<file path="src/rtl/mux_arb4_if.sv">
// Handshake bundle between a requester group and the mux_arb4 arbiter.
// Requests and last go in; the registered grant view comes back out.
interface mux_arb4_if;
    logic [3:0] req;
    logic       last;
    logic [3:0] grant;
    logic [1:0] sel;
    logic       busy;
    logic       forced;

    modport master (
        output req, last,
        input  grant, sel, busy, forced
    );

    modport slave (
        input  req, last,
        output grant, sel, busy, forced
    );
endinterface

</file>
<file path="src/rtl/mux_arb4.sv">
// Four-way round-robin arbiter for a shared 4:1 mux path.
// Ownership is capped at MAX_HOLD cycles; timeouts pulse forced.
module mux_arb4 #(
    parameter int MAX_HOLD = 8
) (
    input  logic       clk,
    input  logic       reset,
    mux_arb4_if.slave  bus
);

    typedef enum logic {S_IDLE, S_OWNED} state_t;

    state_t     r_state, w_state_n;
    logic [3:0] r_grant, w_grant_n;
    logic [1:0] r_sel, w_sel_n;
    logic [1:0] r_ptr, w_ptr_n;
    logic [7:0] r_hold, w_hold_n;
    logic       r_busy;
    logic       r_forced, w_forced_n;

    logic       w_owner_req;
    logic       w_timeout;
    logic       w_release;
    logic [3:0] w_cand;
    logic       w_hit;
    logic [1:0] w_pick;
    logic [1:0] w_idx;

    always_ff @(posedge clk) begin
        if (reset) begin
            r_state  <= S_IDLE;
            r_grant  <= 4'b0000;
            r_sel    <= 2'd0;
            r_ptr    <= 2'd3;
            r_hold   <= 8'd0;
            r_busy   <= 1'b0;
            r_forced <= 1'b0;
        end else begin
            r_state  <= w_state_n;
            r_grant  <= w_grant_n;
            r_sel    <= w_sel_n;
            r_ptr    <= w_ptr_n;
            r_hold   <= w_hold_n;
            r_busy   <= |w_grant_n;
            r_forced <= w_forced_n;
        end
    end

    always_comb begin
        w_owner_req = bus.req[r_sel];
        w_timeout   = (r_hold == 8'(MAX_HOLD));
        w_release   = (r_state == S_OWNED) &&
                      (!w_owner_req || bus.last || w_timeout);

        // An owner that signalled last does not compete again this edge
        w_cand = bus.req;
        if (r_state == S_OWNED && bus.last)
            w_cand[r_sel] = 1'b0;

        w_hit  = 1'b0;
        w_pick = r_ptr;
        w_idx  = r_ptr;
        for (int k = 1; k <= 4; k++) begin
            w_idx = r_ptr + 2'(k);
            if (!w_hit && w_cand[w_idx]) begin
                w_hit  = 1'b1;
                w_pick = w_idx;
            end
        end

        w_state_n  = r_state;
        w_grant_n  = r_grant;
        w_sel_n    = r_sel;
        w_ptr_n    = r_ptr;
        w_hold_n   = r_hold;
        w_forced_n = 1'b0;

        case (r_state)
            S_IDLE: begin
                w_grant_n = 4'b0000;
                if (w_hit) begin
                    w_state_n = S_OWNED;
                    w_grant_n = 4'b0001 << w_pick;
                    w_sel_n   = w_pick;
                    w_ptr_n   = w_pick;
                    w_hold_n  = 8'd1;
                end
            end
            S_OWNED: begin
                if (!w_release) begin
                    if (r_hold < 8'(MAX_HOLD))
                        w_hold_n = r_hold + 8'd1;
                end else begin
                    w_forced_n = w_timeout && w_owner_req && !bus.last;
                    if (w_hit) begin
                        w_grant_n = 4'b0001 << w_pick;
                        w_sel_n   = w_pick;
                        w_ptr_n   = w_pick;
                        w_hold_n  = 8'd1;
                    end else begin
                        w_state_n = S_IDLE;
                        w_grant_n = 4'b0000;
                        w_hold_n  = 8'd0;
                    end
                end
            end
            default: begin
                w_state_n = S_IDLE;
                w_grant_n = 4'b0000;
            end
        endcase
    end

    assign bus.grant  = r_grant;
    assign bus.sel    = r_sel;
    assign bus.busy   = r_busy;
    assign bus.forced = r_forced;

endmodule

</file>
<file path="src/flat_wrapper.sv">
// flat-port wrapper written by rule: the top's interface ports become plain ports
module mux_arb4_flat 
#(
    parameter int MAX_HOLD = 8
)
  (clk, reset, bus_req, bus_last, bus_grant, bus_sel, bus_busy, bus_forced);
  mux_arb4_if bus_i ();
  input  logic clk;
  input  logic reset;
  input wire logic [$bits(bus_i.req)-1:0] bus_req;
  input wire logic [$bits(bus_i.last)-1:0] bus_last;
  output wire logic [$bits(bus_i.grant)-1:0] bus_grant;
  output wire logic [$bits(bus_i.sel)-1:0] bus_sel;
  output wire logic [$bits(bus_i.busy)-1:0] bus_busy;
  output wire logic [$bits(bus_i.forced)-1:0] bus_forced;
  assign bus_i.req = bus_req;
  assign bus_i.last = bus_last;
  assign bus_grant = bus_i.grant;
  assign bus_sel = bus_i.sel;
  assign bus_busy = bus_i.busy;
  assign bus_forced = bus_i.forced;
  mux_arb4 #(.MAX_HOLD(MAX_HOLD)) u_core (.clk(clk), .reset(reset), .bus(bus_i));
endmodule
</file>
<file path="config.mk">
export PLATFORM = ihp-sg13g2
export DESIGN_NAME = mux_arb4_flat
export DESIGN_NICKNAME = d
export VERILOG_FILES = /design/src/rtl/mux_arb4_if.sv /design/src/rtl/mux_arb4.sv /design/src/flat_wrapper.sv
export SDC_FILE = /design/constraint.sdc
export NUM_CORES = 1
export LEC_CHECK = 0
export BUFFER_PORTS_ARGS = -buffer_cell sg13g2_buf_1
export CAP_MARGIN = 20
export CORE_AREA = 18 18 81 84
export CTS_BUF_LIST = sg13g2_buf_2 sg13g2_buf_4 sg13g2_buf_8
export DETAILED_ROUTE_END_ITERATION = 12
export DIE_AREA = 0 0 99 102
export PLACE_DENSITY = 0.81
export REMOVE_ABC_BUFFERS = 1
export SLEW_MARGIN = 20
export SYNTH_ARGS = -nofsm -noshare
export SYNTH_HDL_FRONTEND = slang
export SYNTH_SLANG_ARGS = --single-unit
</file>
<file path="constraint.sdc">
create_clock -name clk -period 1.5 [get_ports clk]
set_input_delay 0.3 -clock clk [delete_from_list [all_inputs] [get_ports clk]]
set_output_delay 0.3 -clock clk [all_outputs]
set_load 0.005 [all_outputs]
</file>
<file path="ihp-sg13g2_excerpts/config.mk">
# Some lines of ihp-sg13g2/config.mk
# A value set with ?= is a default, which the design's own settings replace.
export DONT_USE_CELLS += \
sg13g2_lgcp_1 \
sg13g2_sighold \
sg13g2_slgcp_1 \
sg13g2_dfrbp_2
export CORE_MARGIN ?= 17.5
export PLACE_DENSITY ?= 0.65
export MIN_ROUTING_LAYER    ?= Metal2
export MAX_ROUTING_LAYER    ?= Metal5
</file>
<file path="ihp-sg13g2_excerpts/tech.lef">
# Some lines of ihp-sg13g2/lef/sg13g2_tech.lef
LAYER Metal2
  TYPE ROUTING ;
  DIRECTION VERTICAL ;
  PITCH 0.48 ;
  WIDTH 0.20 ;
END Metal2
LAYER Metal3
  TYPE ROUTING ;
  DIRECTION HORIZONTAL ;
  PITCH 0.42 ;
  WIDTH 0.20 ;
END Metal3
LAYER Metal4
  TYPE ROUTING ;
  DIRECTION VERTICAL ;
  PITCH 0.48 ;
  WIDTH 0.20 ;
END Metal4
LAYER Metal5
  TYPE ROUTING ;
  DIRECTION HORIZONTAL ;
  PITCH 0.42 ;
  WIDTH 0.20 ;
END Metal5
# Some lines of ihp-sg13g2/lef/sg13g2_stdcell.lef
SITE CoreSite
  CLASS CORE ;
  SIZE 0.48 BY 3.78 ;
END CoreSite
</file>
<file path="ihp-sg13g2_excerpts/setRC.tcl">
# Some lines of ihp-sg13g2/setRC.tcl
# Resistance in kohm and capacitance in pF, per um of wire. Final timing uses extracted values instead.
set_layer_rc -layer Metal2 -resistance 2.53519E-03 -capacitance 1.69121E-04
set_layer_rc -layer Metal3 -resistance 1.54329E-03 -capacitance 1.82832E-04
set_layer_rc -layer Metal4 -resistance 6.31424E-04 -capacitance 1.66454E-04
set_layer_rc -layer Metal5 -resistance 6.84051E-04 -capacitance 8.57431E-05
set_wire_rc -signal -resistance 2.07259E-03 -capacitance 1.73072E-04
set_wire_rc -clock -resistance 2.48603E-03 -capacitance 1.44812E-04
</file>
<file path="ihp-sg13g2_excerpts/cells.lib">
/* An excerpt, not the whole library; the values are those that the flow read. Cells: for some kinds
   of gate, the type with the most instances after synthesis (run 1). Some cells of the worst setup
   path after synthesis (run 1) are included. Some of that path's arcs have their delay table, in
   full. The other tables are samples, cut to their first index points. Other cells, attributes and
   tables are omitted. */
/* ihp-sg13g2/lib/sg13g2_stdcell_typ_1p20V_25C.lib */
library (sg13g2_stdcell_typ_1p20V_25C) {
  delay_model : table_lookup;
  capacitive_load_unit (1,pf);
  leakage_power_unit : "1pW";
  time_unit : "1ns";
  voltage_unit : "1V";
  nom_temperature : 25;
  nom_voltage : 1.2;
  operating_conditions (sg13g2_stdcell_typ_1p20V_25C) {
    process : 1;
    temperature : 25;
    voltage : 1.2;
  }
  power_lut_template (POWER_7x7ds1) {
    variable_1 : input_transition_time;
    variable_2 : total_output_net_capacitance;
  }
  lu_table_template (TIMING_DELAY_7x7ds1) {
    variable_1 : input_net_transition;
    variable_2 : total_output_net_capacitance;
  }
  power_lut_template (passive_POWER_7x1ds1) {
    variable_1 : input_transition_time;
  }
  cell (sg13g2_and2_1) {
    area : 9.072;
    pin (X) {
      direction : "output";
      function : "(A*B)";
      timing () {
        related_pin : "B";
        timing_sense : positive_unate;
        timing_type : combinational;
        cell_rise (TIMING_DELAY_7x7ds1) {
          index_1 ("0.0186, 0.0966, 0.174, 0.3294, 0.6408, 1.263, 2.5074");
          index_2 ("0.001, 0.0234, 0.039, 0.0648, 0.108, 0.18, 0.3");
          values ( \
            "0.0708644, 0.139707, 0.183297, 0.254913, 0.374553, 0.573992, 0.906072", \
            "0.101782, 0.171414, 0.21506, 0.286705, 0.406499, 0.60576, 0.938076", \
            "0.12286, 0.19369, 0.237393, 0.309169, 0.428788, 0.628273, 0.960245", \
            "0.153264, 0.226618, 0.270243, 0.341977, 0.461873, 0.661303, 0.993491", \
            "0.194895, 0.275986, 0.319144, 0.390797, 0.510158, 0.709518, 1.04161", \
            "0.249501, 0.343695, 0.388548, 0.460117, 0.57928, 0.778562, 1.11102", \
            "0.321032, 0.436225, 0.485923, 0.559083, 0.679413, 0.879465, 1.2122" \
          );
        }
      }
    }
    pin (A) {
      direction : "input";
      capacitance : 0.00254256;
    }
    pin (B) {
      direction : "input";
      capacitance : 0.00253612;
    }
  }
  cell (sg13g2_dfrbpq_1) {
    area : 48.9888;
    cell_leakage_power : 510.516;
    pin (Q) {
      direction : "output";
      function : "IQ";
    }
    pin (CLK) {
      direction : "input";
      capacitance : 0.00276968;
      internal_power () {
        rise_power (passive_POWER_7x1ds1) {
          index_1 ("0.0186, 0.0966, 0.174");
          values ( \
            "0.0110468, 0.0106605, 0.0106869" \
          );
        }
      }
    }
    pin (D) {
      direction : "input";
      capacitance : 0.00141962;
    }
    pin (RESET_B) {
      direction : "input";
      capacitance : 0.00508666;
    }
    ff (IQ,IQN) {
      clear : "RESET_B'";
      clocked_on : "CLK";
      next_state : "D";
    }
  }
  cell (sg13g2_mux4_1) {
    area : 38.1024;
    pin (X) {
      direction : "output";
      function : "(A0*(!S0*!S1))+(A1*(S0*!S1))+(A2*(!S0*S1))+(A3*(S0*S1))";
      timing () {
        related_pin : "A2";
        timing_sense : positive_unate;
        timing_type : combinational;
        cell_rise (TIMING_DELAY_7x7ds1) {
          index_1 ("0.0186, 0.0966, 0.174, 0.3294, 0.6408, 1.263, 2.5074");
          index_2 ("0.001, 0.0234, 0.039, 0.0648, 0.108, 0.18, 0.3");
          values ( \
            "0.14247, 0.223085, 0.268214, 0.34065, 0.460595, 0.660482, 0.993435", \
            "0.176387, 0.257096, 0.302233, 0.37469, 0.494987, 0.694853, 1.02824", \
            "0.204682, 0.286403, 0.331643, 0.404145, 0.524551, 0.724454, 1.05874", \
            "0.24978, 0.334543, 0.379768, 0.452569, 0.572892, 0.772975, 1.10576", \
            "0.31958, 0.409472, 0.45534, 0.528425, 0.648849, 0.848941, 1.18167", \
            "0.419297, 0.519794, 0.567535, 0.641153, 0.761743, 0.961408, 1.29447", \
            "0.552939, 0.674155, 0.726165, 0.802324, 0.92407, 1.12453, 1.45701" \
          );
        }
      }
    }
    pin (A0) {
      direction : "input";
      capacitance : 0.0027824;
    }
    pin (A1) {
      direction : "input";
      capacitance : 0.00275974;
    }
    pin (A2) {
      direction : "input";
      capacitance : 0.00278105;
    }
    pin (A3) {
      direction : "input";
      capacitance : 0.00284281;
    }
    pin (S0) {
      direction : "input";
      capacitance : 0.00824878;
    }
    pin (S1) {
      direction : "input";
      capacitance : 0.00501805;
    }
  }
  cell (sg13g2_nand2_1) {
    area : 7.2576;
    cell_leakage_power : 81.2456;
    pin (Y) {
      direction : "output";
      function : "!(A*B)";
    }
    pin (A) {
      direction : "input";
      capacitance : 0.00288593;
    }
    pin (B) {
      direction : "input";
      capacitance : 0.00297812;
    }
  }
  cell (sg13g2_o21ai_1) {
    area : 9.072;
    cell_leakage_power : 126.64;
    pin (Y) {
      direction : "output";
      function : "!((A1+A2)*B1)";
      timing () {
        related_pin : "A1";
        timing_sense : negative_unate;
        timing_type : combinational;
        cell_rise (TIMING_DELAY_7x7ds1) {
          index_1 ("0.0186, 0.0966, 0.174, 0.3294, 0.6408, 1.263, 2.5074");
          index_2 ("0.001, 0.0234, 0.039, 0.0648, 0.108, 0.18, 0.3");
          values ( \
            "0.0668415, 0.223627, 0.330984, 0.508018, 0.804765, 1.29807, 2.12143", \
            "0.0953483, 0.256032, 0.363672, 0.540956, 0.837477, 1.33134, 2.15476", \
            "0.113884, 0.283765, 0.391799, 0.569293, 0.86581, 1.36012, 2.18272", \
            "0.14018, 0.334521, 0.447091, 0.626565, 0.923634, 1.41808, 2.24234", \
            "0.177062, 0.419033, 0.545726, 0.737104, 1.04045, 1.5361, 2.35958", \
            "0.230108, 0.545586, 0.69841, 0.92049, 1.25197, 1.76604, 2.59242", \
            "0.311662, 0.729801, 0.929623, 1.20332, 1.59581, 2.17108, 3.04503" \
          );
        }
      }
      internal_power () {
        related_pin : "B1";
        rise_power (POWER_7x7ds1) {
          index_1 ("0.0186, 0.0966");
          index_2 ("0.001, 0.0234");
          values ( \
            "0.00172614, 0.00224959", \
            "0.00156982, 0.00200902" \
          );
        }
      }
    }
    pin (A1) {
      direction : "input";
      capacitance : 0.00337155;
    }
    pin (A2) {
      direction : "input";
      capacitance : 0.0033406;
    }
    pin (B1) {
      direction : "input";
      capacitance : 0.00320963;
    }
  }
}
</file>
After elaboration in Yosys (flattened, before gate mapping)
Index checks and enable logic that the tools add are counted.

Output and inout port bits: 8. Bits in latches: 0. Input bits: 7. Memories kept: 0. RAM bits: 0. Memory bits (read-only): 0. Register bits after elaboration: 19.

$add $sub $neg: 4. Bitwise gates (word level): 4. Magnitude comparators: 7. Divide/modulo/power cells: 0. Eq/ne operators: 4. Shift-type cells: 1. Multiplexer cells: 38. Reduce and logical (&&, ||, !) cells: 18. Multipliers: 0.

Operators by type and width (count): 8-bit 2-to-1 mux (3); 2-bit 2-to-1 mux (8); 8-bit case mux with 2 select lines (1); 2-bit by 3-bit < comparator with 1-bit output (second input constant) (5); 1-bit 2-to-1 mux (13); 4-bit 2-to-1 mux (3); 1-bit binary-select mux with 2-bit select (5); 8-bit by 1-bit adder with 8-bit output (second input constant) (1); 8-bit by 4-bit == test with 1-bit output (second input constant) (1); 1-bit logical AND (8); 8-bit by 4-bit < comparator with 1-bit output (second input constant) (1); 2-bit case mux with 2 select lines (2); 4-bit case mux with 2 select lines (1); 1-bit zero test (5); 2-bit adder (second input constant) (2); 4-bit bitwise AND (1); 4-bit inverter (1); 4-bit OR reduction (1); 1-bit by 2-bit << shifter with 4-bit output (first input constant) (1); 3-bit != test (second input constant) (1); 3-bit OR reduction (1); 2-bit by 1-bit adder with 2-bit output (second input constant) (1); 1-bit demux with 2-bit select (1); 2-bit by 1-bit >= comparator with 1-bit output (second input constant) (1); 6 further kinds (8).

Longest topological paths before layout
Gate-level depths: netlist (run 1).

Depth after elaboration: 24. Depth in mapped cells: 6. Gate-level depth less buffers: 6.

Worst setup path before layout (run 1)
OpenSTA, ideal clock, no wires.

Path type: in2reg. From: input bus_req[2]. To: register u_core.r_hold[4]. Setup time: 0.116 ns. Path slack: 0.318 ns. Buffers on the path: 0. Arrival: 1.066 ns. Required time: 1.384 ns. Stages: 6. Cell sequence: mux4_1 nor2b_2 nand3_1 o21ai_1 and2_1 and2_1.

Cells in the longest elaborated chain, start to end: 16. Elaborated cells on any way between the ends: 31.

Ends and longest elaborated chain: start, declared (line flat_wrapper.sv:10) `input wire logic [$bits(bus_i.req)-1:0] bus_req;`; 4-bit bitwise AND (no line); 4-bit 2-to-1 mux (line mux_arb4.sv:57) `if (r_state == S_OWNED && bus.last)`; 1-bit binary-select mux with 2-bit select (line mux_arb4.sv:65) `if (!w_hit && w_cand[w_idx]) begin`; 1-bit 2-to-1 mux (not written as such) (line mux_arb4.sv:65); 1-bit 2-to-1 mux (line mux_arb4.sv:65); 1-bit zero test (line mux_arb4.sv:65); 1-bit logical AND (line mux_arb4.sv:65); 1-bit 2-to-1 mux (line mux_arb4.sv:65); 1-bit zero test (line mux_arb4.sv:65); 1-bit logical AND (line mux_arb4.sv:65); 1-bit 2-to-1 mux (line mux_arb4.sv:65); 1-bit zero test (line mux_arb4.sv:65); 1-bit logical AND (line mux_arb4.sv:65); 1-bit 2-to-1 mux (line mux_arb4.sv:65); 2-bit by 1-bit != test with 1-bit output (no line); 2-bit AND reduction (no line); end signal, assigned (line mux_arb4.sv:43) `r_hold <= w_hold_n;`; end, declared (line mux_arb4.sv:17) `logic [7:0] r_hold, w_hold_n;`.

Several ways; a longest one is shown, not always the timed one. The select of a mux whose other input is x is not followed. A chain may end at the register's enable or synchronous reset.

Worst setup path in the final report (run 1)
From: register u_core.r_sel[1], in the netlist u_core.bus.sel[1]. To: register u_core.r_hold[4].

Cells in the longest elaborated chain, start to end: 21. Elaborated cells on any way between the ends: 37.

Ends and longest elaborated chain: start, declared (line mux_arb4.sv:15) `logic [1:0] r_sel, w_sel_n;`; start signal, assigned (line mux_arb4.sv:41) `r_sel <= w_sel_n;`; 2-bit by 3-bit < comparator with 1-bit output (not written as such) / 2-bit by 1-bit >= comparator with 1-bit output (equally long branches) (line mux_arb4.sv:58) `w_cand[r_sel] = 1'b0;`; 1-bit logical AND (not written as such) (line mux_arb4.sv:58); 1-bit 2-to-1 mux (not written as such) (line mux_arb4.sv:58); 1-bit demux with 2-bit select (line mux_arb4.sv:58); 4-bit inverter (no line); 4-bit bitwise AND (no line); 4-bit 2-to-1 mux (line mux_arb4.sv:57); 1-bit binary-select mux with 2-bit select (line mux_arb4.sv:65); [5 not listed]; 1-bit zero test (line mux_arb4.sv:65); 1-bit logical AND (line mux_arb4.sv:65); 1-bit 2-to-1 mux (line mux_arb4.sv:65); 1-bit zero test (line mux_arb4.sv:65); 1-bit logical AND (line mux_arb4.sv:65); 1-bit 2-to-1 mux (line mux_arb4.sv:65); 2-bit by 1-bit != test with 1-bit output (no line); 2-bit AND reduction (no line).

Several ways; a longest one is shown, not always the timed one. The select of a mux whose other input is x is not followed.

The excerpt's cells in the synthesized netlist (run 1)
Cells by type: dfrbpq_1 (count 19, total area 930.8 µm²); o21ai_1 (count 13, total area 117.9 µm²); nand2_1 (count 12, total area 87.1 µm²); and2_1 (count 10, total area 90.7 µm²); mux4_1 (count 1, total area 38.1 µm²); types not in the excerpt (21) (count 61, total area 586.0 µm²); total (count 116, total area 1850.7 µm²).

Worst setup path after synthesis (run 1), arc by arc
OpenSTA, ideal clock, no wires.

Path type: in2reg. Input arrival: 0.3000 ns.

Arcs: mux4_1 (timing arc A2->X, transitions rise->rise, input slew 0.0000 ns, output load 0.0059 pF, cell delay 0.1519 ns); nor2b_2 (timing arc B_N->Y, transitions rise->rise, input slew 0.0472 ns, output load 0.0057 pF, cell delay 0.1063 ns); nand3_1 (timing arc B->Y, transitions rise->fall, input slew 0.0429 ns, output load 0.0176 pF, cell delay 0.1638 ns); o21ai_1 (timing arc A1->Y, transitions fall->rise, input slew 0.1716 ns, output load 0.0055 pF, cell delay 0.1474 ns); and2_1 (timing arc B->X, transitions rise->rise, input slew 0.1039 ns, output load 0.0052 pF, cell delay 0.1168 ns); and2_1 (timing arc B->X, transitions rise->rise, input slew 0.0385 ns, output load 0.0014 pF, cell delay 0.0800 ns).

Arrival: 1.0662 ns. Required time: 1.3840 ns. Path slack: 0.3178 ns.

==> results of run 1 <==
## critical path: stages (launching register included)
cell and delay [ns]:
dfrbpq_1 0.28, mux2_1 0.20, o21ai_1 0.16, nand4_1 0.23, o21ai_1 0.10, and2_1 0.13
and2_1 0.09
## Yosys cell counts (3+ instances only)
cell,instances,area share
inv_1,8,0.024
nand2b_1,3,0.015
nand3_1,7,0.034
dfrbpq_1,19,0.50
o21ai_1,13,0.064
a21o_1,3,0.021
nor2_1,7,0.027
and2_1,10,0.049
nand2_1,12,0.047
nand4_1,3,0.018
a221oi_1,3,0.024
a21oi_1,9,0.044
## how the worst max path moves through the flow
| stage | slack (ns) | endpoint | cells after the start | start |
|---|---|---|---|---|
| floorplan | 0.32 | u_core.r_hold[4]$_SDFFE_PP0P_ | 6 | bus_req[2] |
| global placement | 0.14 | u_core.r_hold[4]$_SDFFE_PP0P_ | 7 | bus_last |
| detailed placement | 0.09 | u_core.r_hold[4]$_SDFFE_PP0P_ | 7 | bus_last |
| CTS | 0.19 | u_core.r_hold[4]$_SDFFE_PP0P_ | 6 | u_core.bus.sel[1]$_SDFFE_PP0P_ |
| global route | 0.04 | u_core.r_hold[1]$_SDFFE_PP0P_ | 7 | u_core.bus.sel[0]$_SDFFE_PP0P_ |
| finish | 0.19 | u_core.r_hold[4]$_SDFFE_PP0P_ | 6 | u_core.bus.sel[1]$_SDFFE_PP0P_ |
## metrics by stage
step                area, µm²  cells  hold slack (ns)   util
finish                   2160    157            0.293  0.538
global route             2160    157            0.298  0.538
CTS                      2160    157            0.297  0.538
detailed placement       2100    151            0.284  0.525
global placement         2100    151            0.274  0.525
floorplan                1970    132            0.264      -
## per-layer routing
layer | wire length [µm] | up-vias | track usage
Metal5 | 0 | - | 0
Metal1 | - | 490 | -
Metal4 | 190 | 0 | 0
Metal2 | 1840 | 392 | 0.135
Metal3 | 1200 | 40 | 0.0639
## where the power goes
part	total [W]	internal, W	switching (W)
sequential	0.000758	0.000728	0.0000298
clock	0.000170	0.0000682	0.000102
combinational	0.000151	0.0000679	0.0000832
total	0.00108	0.000864	0.000215
## registers in the layout (all words and copies together), names as in the netlist
name	count
u_core.r_state	1
u_core.r_ptr	2
u_core.bus.forced	1
u_core.bus.sel	2
u_core.bus.busy	1
u_core.r_hold	8
u_core.bus.grant	4
## cell families after synthesis
family | after synthesis
compound gates | 29
other cells | 1
flops | 19
buf+inv | 10
simple gates | 55
mux | 2
## area by class of cell
type / instances / area (µm²)
Fill cell: 238 / 1850
Sequential cell: 19 / 931
Multi-Input combinational cell: 86 / 855
Tie cell: 19 / 138
Timing Repair Buffer: 19 / 138
Clock buffer: 5 / 45.4
Inverter: 8 / 43.5
Clock inverter: 1 / 5.44
## cell usage in the layout, fill, tap and decap left out
cell / n
buf_2: 5
nand4_1: 3
nor2b_2: 1
nor4_1: 2
a22oi_1: 1
mux2_1: 1
o21ai_1: 13
and3_1: 2
nand3_1: 7
nand3b_1: 1
a21oi_1: 9
nor2b_1: 1
tiehi: 19
dfrbpq_1: 19
nor2_1: 7
nand2_1: 12
nor4_2: 1
mux4_1: 1
and4_1: 1
a221oi_1: 3
a21o_1: 3
buf_1: 19
or2_1: 2
nand2b_1: 3
and2_1: 10
nor3_1: 2
inv_1: 9
==> flow_summary.toml, run 1 <==
[power]
ir_drop_mv = 2.67
finalPower_w = 0.00108
power_leakage_nw = 123
power_density_mw_per_mm2 = 501

[cts]
clk_pin_slew_ns = 0.05
root_buffer = "buf_2"
cts_sinks = 19
tritoncts = "done"
cts_buffers = 5
post-cts-setup-buffers = 0
cts_resized = 0
cts_hold_buf = 0
htreeDepth = 2
clk_latency_ns = 0.19
clock_path_buffers = 2

[global_routing]
overflow = 0
grt_use_total = 0.0480
grt_max_degree = 9
grt_pass1_wl_mm = 5.28
antenna_found_initial = 0
first_global_vias = 846

[floorplan]
io_pins = 15
taps = 0
dieArea_mm2 = 0.0101
start_util = 0.462
rows = 17
dieWidth_um = 99
coreArea_mm2 = 0.00401
die_h_um = 102

[sta]
worst_pin_slew_ns = 0.197
finalSetupTns_ns = 0
clock_skew_ns = 0.00577
drv_fanout = 0
grt_setup_unrepaired = "no"
slew_headroom = 0.921
maxSlewViolCount = 0
finalCriticalPeriod_ns = 1.31
setup_viol = 0
final-hold-violation-count = 0
fmax_ghz = 0.764
fin_ws_ns = 0.191
fin_crit_sh = 0.873

[yosys]
yosys_warnings = 1
syn_inst = 116
synth_compound_area_frac = 0.158
synthSimpleGateAreaFrac = 0.274
synth_ff_type = "dfrbpq_1"
synth_cell_types = 26
synth_area_mm2 = 0.00185
ys_seq_elements = 19
synth-seq-area-share = 0.503
avgSynthCellArea_um2 = 16.0
synth_comb_area_leader = "simple AND/OR/NAND/NOR gates"
synthMuxAreaShare = 0.0304
synthXorXnorAreaFrac = 0

[worst_setup_path]
start_kind = "flop"
timing.rr.end = "u_core.r_hold[4]$_SDFFE_PP0P_"
r2r_setup_slack_ns = 0.19
end_kind = "flop"
cp_max_fo = 8
r2r_start = "u_core.bus.sel[1]$_SDFFE_PP0P_"
worst_r2r_path_depth = 6
worstPathRequired_ns = 1.57
crit_arrival_ns = 1.38
critical_path_class = "reg -> reg"

[cells_and_area]
diodes = 0
nNetsFinal = 165
synthToLayoutAreaGrowth_pct = 16.5
drive_gt1_frac = 0.0446

[route]
drt_iter0_markers = 93
first_pass_iters = 4
wl_per_cell_um = 20.6
drc = 0
vias_per_cell = 5.87
ant_nets = 0
wl_mm = 3.23
vias = 922

[min_path]
min_to = "u_core.r_hold[7]$_SDFFE_PP0P_"
min-delay-start = "u_core.r_hold[7]$_SDFFE_PP0P_"
whs_path_depth = 1
hold_path.class = "reg -> reg"

[status]
outcome = "complete, no violations"

[placed_design]
post-place-ws_ns = 0.0865
gp_congestion = 0.472
dpl.hpwl_mm = 2.62
port_buffers = 14

[job]
drv_cap = 0
Power figures use the tool's default switching activity.
==> run 2, diff against run 1 <==
--- a/config.mk
+++ b/config.mk
@@ -7,11 +7,12 @@
 export LEC_CHECK = 0
 export BUFFER_PORTS_ARGS = -buffer_cell sg13g2_buf_1
 export CAP_MARGIN = 20
-export CORE_AREA = 18 18 81 84
+export CELL_PAD_IN_SITES_DETAIL_PLACEMENT = 0
+export CELL_PAD_IN_SITES_GLOBAL_PLACEMENT = 1
+export CORE_UTILIZATION = 45
 export CTS_BUF_LIST = sg13g2_buf_2 sg13g2_buf_4 sg13g2_buf_8
 export DETAILED_ROUTE_END_ITERATION = 12
-export DIE_AREA = 0 0 99 102
-export PLACE_DENSITY = 0.81
+export PLACE_DENSITY = 0.92
 export REMOVE_ABC_BUFFERS = 1
 export SLEW_MARGIN = 20
 export SYNTH_ARGS = -nofsm -noshare
==> run 2 against run 1 <==
  * Sequential power barely moved
  * Clock power about the same
  * Fmax decreased by 1.7%
  * Worst hold slack got worse by 0.0044 ns
  * Routed wire length increased by 1.1%
  * First-iteration DRC count fell by 59%
  * Register-to-register slack worse by 0.02 ns
  * Sequential share of layout area shrank 0.14 points
  * Critical path depth is the same
  * Critical path type unchanged
  * Critical endpoint is now u_core.r_hold[7]$_SDFFE_PP0P_
  * Largest cell class unchanged
  * Highest routed layer unchanged
==> flow_summary.toml, run 2 (same netlist as run 1, synthesis figures left out) <==
[cells_and_area]
synthToLayoutAreaGrowth_pct = 16.9
fin_cells = 158
largest_register = "u_core.r_hold"
diodes = 0
drive_gt1_frac = 0.0443
fillers = 237
final_cell_area_mm2 = 0.00216
largest_reg_flops = 8
nNetsFinal = 166
mostFrequentLayoutCell = "buf_1"
mostFrequentLayoutCells = "buf_1, dfrbpq_1, tiehi, o21ai_1, nand2_1"

[floorplan]
rows = 16
die_h_um = 99.1
dieArea_mm2 = 0.00983
coreArea_mm2 = 0.00386
dieWidth_um = 99.1
io_pins = 15
start_util = 0.479
taps = 0

[worst_setup_path]
critical_path_class = "reg -> reg"
worst_r2r_path_depth = 6
slowest_delay_ns = 0.28
crit_arrival_ns = 1.40
start_kind = "flop"
slowest_stage = "dfrbpq_1"
worstPathRequired_ns = 1.57
path_cells = "nand3b_1 -> o21ai_1 -> nand4_1 -> buf_1 -> a21oi_1 -> and2_1"
end_kind = "flop"
cp_max_fo = 8

[route]
first_pass_iters = 4
dr_wl_metal4_um = 29
drt_iter0_markers = 38
wl_per_cell_um = 20.7
wl_mm = 3.27
ant_nets = 0
dr_wl_metal3_mm = 1.38
wl_metal2_mm = 1.86
drc = 0
vias = 923
vias_per_cell = 5.84

[cts]
htreeDepth = 2
tritoncts = "done"
cts_sinks = 19
cts_resized = 0
clock_path_buffers = 2
post-cts-setup-buffers = 0
clk_pin_slew_ns = 0.06
root_buffer = "buf_2"
clk_latency_ns = 0.19
cts_hold_buf = 0
cts_buffers = 5

[status]
outcome = "complete, no violations"

[sta]
slew_headroom = 0.924
setup_viol = 0
fin_crit_sh = 0.888
fin_ws_ns = 0.169
finalSetupTns_ns = 0
clock_skew_ns = 0.0103
worst_pin_slew_ns = 0.190
drv_fanout = 0
finalCriticalPeriod_ns = 1.33
grt_setup_unrepaired = "no"
fmax_ghz = 0.751
maxSlewViolCount = 0
final-hold-violation-count = 0

[placed_design]
post-place-ws_ns = 0.0620
placed_area_mm2 = 0.00211
gp_congestion = 0.474
dp.cells = 152
dpl.hpwl_mm = 2.60
port_buffers = 14

[global_routing]
grt_pass1_wl_mm = 5.46
first_global_vias = 938
grt_max_degree = 9
antenna_found_initial = 0
overflow = 0
grt_use_total = 0.0513

[job]
drv_cap = 0

[min_path]
whs_path_depth = 1
hold_path.class = "reg -> reg"

[power]
power_density_mw_per_mm2 = 500
ir_drop_mv = 9.16
power_leakage_nw = 110
-- run 2: through the flow --
step	util	total power [W]	hold slack, ns
3_3_place_gp	0.547	0.000914	0.277
2_1_floorplan	-	0.000864	0.264
4_1_cts	0.560	0.00109	0.291
5_1_grt	0.560	0.00113	0.306
6_report	0.560	0.00108	0.289
3_5_place_dp	0.547	0.000919	0.276
-- run 2: per-layer routing --
layer,part of all wire,GRT usage
Metal4,0.0089,0
Metal5,0,0
Metal3,0.42,0.0770
Metal2,0.57,0.135
-- run 2: area by class of cell --
cell class | instances | area, µm² | share of cell area
sequential | 19 | 931 | 0.430
multi-input combinational | 86 | 855 | 0.395
timing repair buffer | 20 | 145 | 0.0671
tie | 19 | 138 | 0.0638
clock buffer | 5 | 45.4 | 0.0210
inverter | 8 | 43.5 | 0.0201
clock inverter | 1 | 5.44 | 0.00252
-- run 2: report_power, final --
part,internal [W],switching (W)
registers,0.000728,0.0000294
clock network,0.0000682,0.000103
logic,0.0000682,0.0000848
total,0.000864,0.000217
-- run 2: final timing paths --
| kind | startpoint | endpoint | slack, ns |
|---|---|---|---|
| setup / recovery | u_core.r_state$_SDFF_PP0_ | u_core.r_hold[7]$_SDFFE_PP0P_ | 0.17 |
| hold / removal | u_core.r_hold[4]$_SDFFE_PP0P_ | u_core.r_hold[4]$_SDFFE_PP0P_ | 0.29 |
| setup reg to reg | u_core.r_state$_SDFF_PP0_ | u_core.r_hold[7]$_SDFFE_PP0P_ | 0.17 |
| hold reg to reg | u_core.r_hold[4]$_SDFFE_PP0P_ | u_core.r_hold[4]$_SDFFE_PP0P_ | 0.29 |
-- run 2: critical path: cells and delay by family, from the launching register on --
kind	cells	cell delay, ns
and+or+nand+nor	3	0.47
AOI/OAI and AO/OA	2	0.32
buffers and inverters	1	0.14
DFF	1	0.28
